`config.mk`:
```
export PLATFORM = ihp-sg13g2
export DESIGN_NAME = imem_loader
export DESIGN_NICKNAME = d
export VERILOG_FILES = /design/src/rtl/imem_loader_pkg.sv /design/src/rtl/imem_byte_packer.sv /design/src/rtl/imem_loader.sv
export SDC_FILE = /design/constraint.sdc
export NUM_CORES = 1
export LEC_CHECK = 0
export ABC_AREA = 1
export BUFFER_PORTS_ARGS = -buffer_cell sg13g2_buf_2
export CORE_MARGIN = 25
export CORE_UTILIZATION = 27
export CTS_BUF_LIST = sg13g2_buf_4 sg13g2_buf_8
export DETAILED_ROUTE_END_ITERATION = 16
export PLACE_DENSITY = 0.46
export SYNTH_ARGS = -nofsm -noshare
export SYNTH_HDL_FRONTEND = slang
export SYNTH_HIERARCHICAL = 1
export SYNTH_SLANG_ARGS = --single-unit
```
`constraint.sdc`:
```
create_clock -name clk -period 3.5 [get_ports clk]
set_clock_uncertainty 0.1 [all_clocks]
set_input_delay 0 -clock clk [delete_from_list [all_inputs] [get_ports clk]]
set_output_delay 0 -clock clk [all_outputs]
set_load 0.005 [all_outputs]
```
`src/rtl/imem_loader_pkg.sv`:
```
`default_nettype none
// ============================================================================
// Module      : imem_loader_pkg
// Description : Loader FSM state encoding and byte-lane geometry, shared with
//               the instruction-memory and fetch blocks.
// Revision    : 1.0 - initial release
// ============================================================================
package imem_loader_pkg;

    typedef enum logic [2:0] {
        ST_IDLE  = 3'd0,
        ST_RECV  = 3'd1,
        ST_WRITE = 3'd2,
        ST_DONE  = 3'd3,
        ST_ERR   = 3'd4
    } state_t;

    localparam int c_lane_count = 4;
    localparam int c_byte_width = 8;
    localparam int c_lane_bits  = $clog2(c_lane_count);
    localparam int c_word_width = c_lane_count * c_byte_width;

endpackage
`default_nettype wire

```
`src/rtl/imem_byte_packer.sv`:
```
`default_nettype none
// ============================================================================
// Module      : imem_byte_packer
// Description : Assembles four bytes into a little-endian instruction word.
// Revision    : 1.0 - initial release
// ============================================================================
module imem_byte_packer
    import imem_loader_pkg::*;
(
    input  logic                    clk,
    input  logic                    reset,
    input  logic                    clear,
    input  logic                    load,
    input  logic [c_byte_width-1:0] byte_in,
    output logic [c_word_width-1:0] word,
    output logic                    last_lane
);

    logic [c_lane_bits-1:0]  r_lane;
    logic [c_word_width-1:0] r_word;

    // Lane counter wraps naturally after the last lane
    always_ff @(posedge clk or negedge reset) begin
        if (!reset) begin
            r_lane <= '0;
            r_word <= '0;
        end else if (clear) begin
            r_lane <= '0;
            r_word <= '0;
        end else if (load) begin
            r_word[r_lane*c_byte_width +: c_byte_width] <= byte_in;
            r_lane <= r_lane + c_lane_bits'(1);
        end
    end

    assign word      = r_word;
    assign last_lane = (r_lane == c_lane_bits'(c_lane_count - 1));

endmodule
`default_nettype wire

```
`src/rtl/imem_loader.sv`:
```
`default_nettype none
// ============================================================================
// Module      : imem_loader
// Description : Streams program bytes into instruction memory word by word.
// Revision    : 1.0 - initial release
// ============================================================================
module imem_loader
    import imem_loader_pkg::*;
#(
    parameter int INS_WIDTH  = 32,
    parameter int INS_DEPTH  = 64,
    parameter int ADDR_DEPTH = 64
) (
    input  logic                  clk,
    input  logic                  reset,
    input  logic                  start,
    input  logic                  abort,
    input  logic [ADDR_DEPTH-1:0] load_len,
    input  logic [7:0]            byte_in,
    input  logic                  byte_valid,
    output logic                  byte_ready,
    output logic                  wr_en,
    output logic [ADDR_DEPTH-1:0] wr_addr,
    output logic [INS_WIDTH-1:0]  wr_data,
    output logic                  busy,
    output logic                  done,
    output logic                  error
);

    localparam logic [ADDR_DEPTH-1:0] c_depth = ADDR_DEPTH'(INS_DEPTH);
    localparam logic [ADDR_DEPTH-1:0] c_one   = ADDR_DEPTH'(1);

    state_t                  r_state;
    state_t                  w_next;
    logic [ADDR_DEPTH-1:0]   r_word_idx;
    logic [ADDR_DEPTH-1:0]   r_len;
    logic [ADDR_DEPTH-1:0]   r_addr_q;
    logic [INS_WIDTH-1:0]    r_data_q;
    logic                    w_accept;
    logic                    w_xfer;
    logic                    w_last_write;
    logic                    w_last_lane;
    logic                    w_clear;
    logic                    w_in_write;
    logic [c_word_width-1:0] w_word;

    always_comb begin
        w_next       = r_state;
        w_accept     = 1'b0;
        w_xfer       = 1'b0;
        w_last_write = ((r_word_idx + c_one) == r_len);
        if (abort) begin
            w_next = ST_IDLE;
        end else begin
            case (r_state)
                ST_IDLE, ST_DONE, ST_ERR: begin
                    if (start) begin
                        if (load_len == '0) begin
                            w_next = ST_DONE;
                        end else if (load_len > c_depth) begin
                            w_next = ST_ERR;
                        end else begin
                            w_next   = ST_RECV;
                            w_accept = 1'b1;
                        end
                    end
                end
                ST_RECV: begin
                    if (byte_valid) begin
                        w_xfer = 1'b1;
                        if (w_last_lane) begin
                            w_next = ST_WRITE;
                        end
                    end
                end
                ST_WRITE: w_next = w_last_write ? ST_DONE : ST_RECV;
                default:  w_next = ST_IDLE;
            endcase
        end
    end

    // Abort also flushes any partially assembled word
    assign w_clear = w_accept | abort;

    imem_byte_packer u_packer (
        .clk       (clk),
        .reset     (reset),
        .clear     (w_clear),
        .load      (w_xfer),
        .byte_in   (byte_in),
        .word      (w_word),
        .last_lane (w_last_lane)
    );

    always_ff @(posedge clk or negedge reset) begin
        if (!reset) begin
            r_state    <= ST_IDLE;
            r_word_idx <= '0;
            r_len      <= '0;
            r_addr_q   <= '0;
            r_data_q   <= '0;
        end else begin
            r_state <= w_next;
            if (w_accept) begin
                r_word_idx <= '0;
                r_len      <= load_len;
            end else if (w_in_write && !abort) begin
                r_addr_q <= r_word_idx;
                r_data_q <= w_word;
                // Index stays at the last address so it never reaches INS_DEPTH
                if (!w_last_write) begin
                    r_word_idx <= r_word_idx + c_one;
                end
            end
        end
    end

    assign w_in_write = (r_state == ST_WRITE);
    assign byte_ready = (r_state == ST_RECV);
    assign wr_en      = w_in_write && !abort;
    assign wr_addr    = w_in_write ? r_word_idx : r_addr_q;
    assign wr_data    = w_in_write ? w_word : r_data_q;
    assign busy       = (r_state == ST_RECV) || w_in_write;
    assign done       = (r_state == ST_DONE);
    assign error      = (r_state == ST_ERR);

endmodule
`default_nettype wire

```
==> results of run 1 <==
## worst min-delay path, cell delays in order
cell	delay [ns]
buf_2	0.05
nor4_1	0.05
o21ai_1	0.04
or2_1	0.09
nor2b_1	0.05
nor3_1	0.09
a21oi_1	0.05
## layout make-up
cell class	count	area, um^2	area share [%]
Clock buffer	49	1156	3.959
Clock inverter	3	16.33	0.05594
Inverter	189	1078	3.692
Multi-Input combinational cell	1186	10500	35.97
Sequential cell	261	12790	43.80
Timing Repair Buffer	410	3658	12.53
## kinds of logic (layout without fill, tap and decap cells)
family / count (synthesis) / count (layout) / synth area share, %
compound gates: 233 / 233 / 8.348
xor+xnor: 75 / 75 / 4.274
buf+inv: 285 / 651 / 8.790
flops: 261 / 261 / 50.20
simple gates: 878 / 878 / 28.39
## state kept, by name (all words and copies together), names as in the netlist
signal	cells
r_word_idx	64
r_state	3
u_packer/r_lane	2
u_packer/word	32
r_data_q	32
r_addr_q	64
r_len	64
## worst max path at each step
stage,from,end,slack [ns]
3_5_place_dp,r_word_idx[13],r_word_idx[14],-0.11
6_report,r_word_idx[14],r_word_idx[8],0.35
2_1_floorplan,r_word_idx[0],r_word_idx[21],0.87
4_1_cts,r_word_idx[13],r_word_idx[8],0.04
3_3_place_gp,r_word_idx[13],r_word_idx[14],-0.09
5_1_grt,r_word_idx[14],r_word_idx[10],0.003
## power groups by stage
stage / Clock [mW] / Combinational, mW / Sequential, mW
finish: 1.84 / 2.31 / 4.98
global route: 2.00 / 2.69 / 5.02
CTS: 1.88 / 2.43 / 4.98
detailed placement: 0 / 2.38 / 5.02
global placement: 0 / 2.36 / 5.01
floorplan: 0 / 1.19 / 4.98
## cell usage after synthesis
library cell / instances / share of area [%]
nor2_1: 284 / 8.1
nand2_1: 269 / 7.7
dfrbpq_1: 261 / 50
a21oi_1: 204 / 7.3
inv_1: 183 / 3.9
nand3_1: 167 / 5.9
xnor2_1: 74 / 4.2
buf_1: 60 / 1.7
nand4_1: 37 / 1.6
nor3_1: 25 / 0.89
o21ai_1: 25 / 0.89
nor2b_1: 22 / 0.78
nor4_1: 18 / 0.77
buf_2: 12 / 0.43
nand3b_1: 12 / 0.60
buf_4: 11 / 0.63
nand2_2: 10 / 0.43
nand2b_1: 9 / 0.32
nor3_2: 9 / 0.58
nor2b_2: 8 / 0.40
buf_16: 7 / 1.2
buf_8: 6 / 0.56
nor2_2: 5 / 0.21
inv_4: 4 / 0.17
a22oi_1: 2 / 0.085
inv_8: 2 / 0.14
a21o_1: 1 / 0.050
a221oi_1: 1 / 0.057
and2_1: 1 / 0.036
or2_1: 1 / 0.036
or3_1: 1 / 0.050
xor2_1: 1 / 0.057
## metrics by stage
step                      area, um^2  utilization (%)  hold WS (ns)
after floorplan                25470                -     -0.002992
after global placement         27450            29.64        0.1167
after detailed placement       27450            29.64        0.1144
after CTS                      29050            31.37      0.006996
after global routing           29190            31.52       0.05313
final                          29190            31.52       0.05613
## repair_timing
item / 4_1_cts / 5_1_grt
gates resized for setup: 3 / 11
setup buffers: 1 / 9
hold buffers: 25 / 0
hold endpoints to repair: 45 / 0
pin swaps: 0 / 5
endpoints found under the setup margin: 57 / 65
## per-layer routing
layer | GRT usage, % | vias to the layer above | share of wire [%]
Metal4 | 0 | 0 | 0.93
Metal5 | 0 | - | 0
Metal2 | 13.18 | 5506 | 50
Metal1 | - | 6539 | -
Metal3 | 10.47 | 95 | 49
==> results.json, run 1 <==
{
  "cpLargestDelayFamily": "simple AND/OR/NAND/NOR gates",
  "nNetsFinal": 2167,
  "whs_path_depth": 7,
  "cp_max_fo": 8,
  "min_from": "load_len[8]",
  "p_switching_mw": 2.257,
  "dr_wl_metal3_mm": 28.18,
  "grt_overflow_total": 0,
  "postRouteAntennaNets": 0,
  "drive_gt1_share_pct": 14.16,
  "synth_seq_area_share_pct": 50.20,
  "synth_cell_type_count": 32,
  "grt_pass1_vias": 12881,
  "wl_metal4_um": 536,
  "layout_common_cells": "282 x nor2_1, 264 x nand2_1, 261 x dfrbpq_1, 204 x a21oi_1, 189 x buf_2",
  "hold_class": "input port to flip-flop",
  "syn_area_per_cell_um2": 14.71,
  "path_buf_inv": 5,
  "die_area_mm2": 0.1275,
  "final.period_utilization_pct": 90.09,
  "grt_pass1_wl_mm": 88.14,
  "final_cells": 2098,
  "worst-path-stages": 25,
  "critPathKind": "flip-flop to flip-flop",
  "insertion_delay_ns": 0.30,
  "p_comb_share_pct": 25.3,
  "dp_hpwl_mm": 45.91,
  "ir_worst_vdd_v": 0.006328,
  "max_freq_mhz": 317.1,
  "routed_wl_mm": 57.76,
  "gp_congestion": 0.5930,
  "ys_warn_count": 4,
  "die-width_um": 357.1,
  "route.detailed.vias_per_inst": 5.786,
  "reg2reg_to": "r_word_idx[8]",
  "final_common_cell": "nor2_1",
  "drt-pass1-iter-count": 4,
  "row_count": 80,
  "antenna_found_initial": 0,
  "layout_setup_ws_ns": 0.3468,
  "routed-via-count": 12140,
  "setup_viol": 0,
  "max_slew.worst_pin.slew_ns": 0.5609,
  "internal-power_mw": 6.869,
  "area_growth_pct": 14.62,
  "rsz0062_at_grt": "no",
  "p_sw_share_pct": 24.72,
  "cts_buffers": 42,
  "p_per_area_mw_per_mm2": 312.7,
  "n_antenna_cell": 0,
  "die_y_um": 357.1,
  "cp-start-kind": "flip-flop",
  "post-place-ws_ns": -0.1051,
  "p_total_mw": 9.130,
  "maxCapViolations": 0,
  "cts_sinks": 261,
  "ff2ff_path_depth": 25,
  "initial_utilization_pct": 27.50,
  "cpMostUsedCell": "nand2_1",
  "rrSetupSlack_ns": 0.35,
  "worst_path_max_delay_cell": "dfrbpq_1",
  "leakage_nw": 4064,
  "holdPathEnd": "r_state[0]",
  "cts_tree": "built",
  "cts_max_path_buffers": 3,
  "cts_root_buffer": "buf_8",
  "drv_fanout": 0,
  "syn-instance-count": 1732,
  "finalHoldViolCount": 0,
  "status": "complete, no violations",
  "period_minus_slack_ns": 3.153,
  "fillers": 6279,
  "coreArea_mm2": 0.09261,
  "slew_violations": 0,
  "grtUsageTotal_pct": 5.856,
  "synth_area_mm2": 0.02547,
  "wl_per_cell_um": 27.53,
  "cp_data_arrival_time_ns": 3.23,
  "relSlewSlack_pct": 77.63,
  "port_buffers": 177,
  "htreeDepth": 3,
  "tns_ns": 0,
  "synth_fp_nets": 1809,
  "io_pins": 178,
  "clk_pin_slew_worst_paths_ns": 0.03,
  "clockPowerShare_pct": 20.2,
  "reg2reg_from": "r_word_idx[14]",
  "drt_iter0_markers": 411,
  "synth_seq_cells": 261,
  "drc_errors": 0,
  "tap_cells": 0,
  "setup.worst_path.end_class": "flip-flop",
  "cpPeakStageDelay_ns": 0.23,
  "metal2Wirelength_mm": 29.05,
  "dp.cells": 2011,
  "seqPwrFrac_pct": 54.5,
  "required_ns": 3.58,
  "grt_max_degree": 9
}
No activity file was read; power rests on OpenSTA's default activity.
==> run 2, diff against run 1 <==
--- a/config.mk
+++ b/config.mk
@@ -12,6 +12,7 @@
 export CTS_BUF_LIST = sg13g2_buf_4 sg13g2_buf_8
 export DETAILED_ROUTE_END_ITERATION = 16
 export PLACE_DENSITY = 0.46
+export RECOVER_POWER = 100
 export SYNTH_ARGS = -nofsm -noshare
 export SYNTH_HDL_FRONTEND = slang
 export SYNTH_HIERARCHICAL = 1
==> run 2 against run 1 <==
Compared with the run above: wire length fell by 0.17%; critical endpoint is now r_word_idx[16]; sequential power barely moved; non-clock buffer count did not move; global-route usage did not move; critical path depth fell by 4; register-to-register slack got worse by 0.02 ns; first-iteration DRC count rose by 3.4%; fmax fell by 0.66%; clock power barely moved.
==> results.json, run 2 (synthesis results as in run 1) <==
{
  "status": "complete, no violations",
  "drv_fanout": 0,
  "cts_sinks": 261,
  "cpPeakStageDelay_ns": 0.25,
  "die-width_um": 357.1,
  "final_cells": 2098,
  "coreArea_mm2": 0.09261,
  "routed_wl_mm": 57.66,
  "wl_per_cell_um": 27.48,
  "antenna_found_initial": 0,
  "gp_congestion": 0.5930,
  "n_antenna_cell": 0,
  "layout_setup_ws_ns": 0.3259,
  "p_per_area_mw_per_mm2": 308.6,
  "cp_data_arrival_time_ns": 3.25,
  "drc_errors": 0,
  "startpoint": "r_word_idx[9]",
  "dp_hpwl_mm": 45.91,
  "hold_class": "input port to flip-flop",
  "fillers": 6313,
  "cts_buffers": 42,
  "routed-via-count": 12170,
  "grt_pass1_vias": 12881,
  "row_count": 80,
  "grt_overflow_total": 0,
  "port_buffers": 177,
  "final.period_utilization_pct": 90.69,
  "relSlewSlack_pct": 77.58,
  "slew_violations": 0,
  "cts_tree": "built",
  "path_buf_inv": 5,
  "initial_utilization_pct": 27.50,
  "clk_pin_slew_worst_paths_ns": 0.03,
  "finalHoldViolCount": 0,
  "worst_path_max_delay_cell": "dfrbpq_1",
  "drt_iter0_markers": 425,
  "tns_ns": 0,
  "cpLargestDelayFamily": "simple AND/OR/NAND/NOR gates",
  "cts_max_path_buffers": 3,
  "multi_input_area_mm2": 0.01049,
  "maxCapViolations": 0,
  "cts_root_buffer": "buf_8",
  "finish.utilization_pct": 31.27,
  "ir_worst_vdd_v": 0.006272,
  "max_slew.worst_pin.slew_ns": 0.5620,
  "htreeDepth": 3,
  "io_pins": 178,
  "postRouteAntennaNets": 0,
  "period_minus_slack_ns": 3.174,
  "grtUsageTotal_pct": 5.856,
  "p_total_mw": 8.936,
  "cp_max_fo": 8,
  "cp_cell_sequence": "nand2_1 -> nor3_1 -> nand4_1 -> buf_1 -> nor3_2 -> nand4_1 -> nor2_1 -> nand3_1 -> xnor2_1 -> xnor2_1 -> nand3_1 -> nor3_1 -> nand2_1 -> nor2_1 -> nand3_1 -> buf_1 -> buf_8 -> buf_4 -> buf_1 -> nand3b_1 -> nand2_1",
  "setup_viol": 0,
  "layout_common_cells": "297 x buf_1, 282 x nor2_1, 264 x nand2_1, 261 x dfrbpq_1, 204 x a21oi_1",
  "setup.worst_path.end_class": "flip-flop",
  "grt_pass1_wl_mm": 88.14,
  "route.detailed.vias_per_inst": 5.801,
  "critPathKind": "flip-flop to flip-flop",
  "post-place-ws_ns": -0.1051,
  "drt-pass1-iter-count": 4,
  "insertion_delay_ns": 0.30,
  "grt_max_degree": 9,
  "drive_gt1_share_pct": 8.723,
  "die_y_um": 357.1,
  "leakage_nw": 4068,
  "min_from": "load_len[8]",
  "area_growth_pct": 13.70,
  "max_freq_mhz": 315.0,
  "ff_latch_area_mm2": 0.01279,
  "reg2reg_from": "r_word_idx[9]",
  "required_ns": 3.58,
  "nNetsFinal": 2167,
  "dp.cells": 2011,
  "die_area_mm2": 0.1275,
  "reg_top3": "r_addr_q x64, r_len x64, r_word_idx x64",
  "final_common_cell": "buf_1",
  "tap_cells": 0,
  "rsz0062_at_grt": "no",
  "cp-start-kind": "flip-flop"
}
==> run 2: path summary, 6_finish.rpt <==
path	endpoint	slack, ns	cells after the start
worst max-delay path	r_word_idx[16]	0.33	21
worst min-delay path	r_state[0]	0.05	7
worst max register to register	r_word_idx[16]	0.33	21
worst min register to register	r_len[53]	0.19	1
max in group asynchronous	r_word_idx[22]	1.89	7
min in group asynchronous	r_data_q[5]	0.31	2
==> run 2: repair_timing <==
| action | in CTS | in global routing |
|---|---|---|
| gates resized for setup | 3 | 11 |
| setup buffers | 1 | 9 |
| gates cloned | 0 | 0 |
| endpoints found under the hold margin | 45 | 0 |
| pin swaps | 0 | 5 |
| hold buffers | 25 | 0 |
| setup endpoints to repair | 57 | 65 |
==> run 2: area by class of cell <==
cell class                      count  area share, %
Clock buffer                       49          3.991
Clock inverter                      3        0.05639
Inverter                          189          3.678
Sequential cell                   261          44.15
Multi-Input combinational cell   1186          36.21
Timing Repair Buffer              410          11.92
==> run 2: power by group <==
part	total (mW)	internal (mW)	switching (mW)
sequential	4.98	4.80	0.181
combinational	2.11	0.857	1.25
clock	1.85	1.03	0.809
total	8.94	6.69	2.24
==> run 2: stage by stage <==
step	instance area [um^2]	hold WS, ns
2_1_floorplan	25470	-0.002992
3_5_place_dp	27450	0.1144
3_3_place_gp	27450	0.1167
6_report	28960	0.05192
4_1_cts	29050	0.006996
5_1_grt	28960	0.05313
==> run 2: worst reg2reg max path, stage delays in order (launching register included) <==
cell and delay (ns):
dfrbpq_1 0.25, nand2_1 0.10, nor3_1 0.22, nand4_1 0.15, buf_1 0.15, nor3_2 0.17
nand4_1 0.24, nor2_1 0.16, nand3_1 0.11, xnor2_1 0.18, xnor2_1 0.14, nand3_1 0.11
nor3_1 0.15, nand2_1 0.07, nor2_1 0.06, nand3_1 0.15, buf_1 0.12, buf_8 0.08
buf_4 0.10, buf_1 0.13, nand3b_1 0.07, nand2_1 0.05
==> run 2: routing by layer <==
layer	routed length (um)	global-route usage [%]
Metal4	372	0
Metal3	28230	10.47
Metal2	29060	13.18
Metal5	0	0
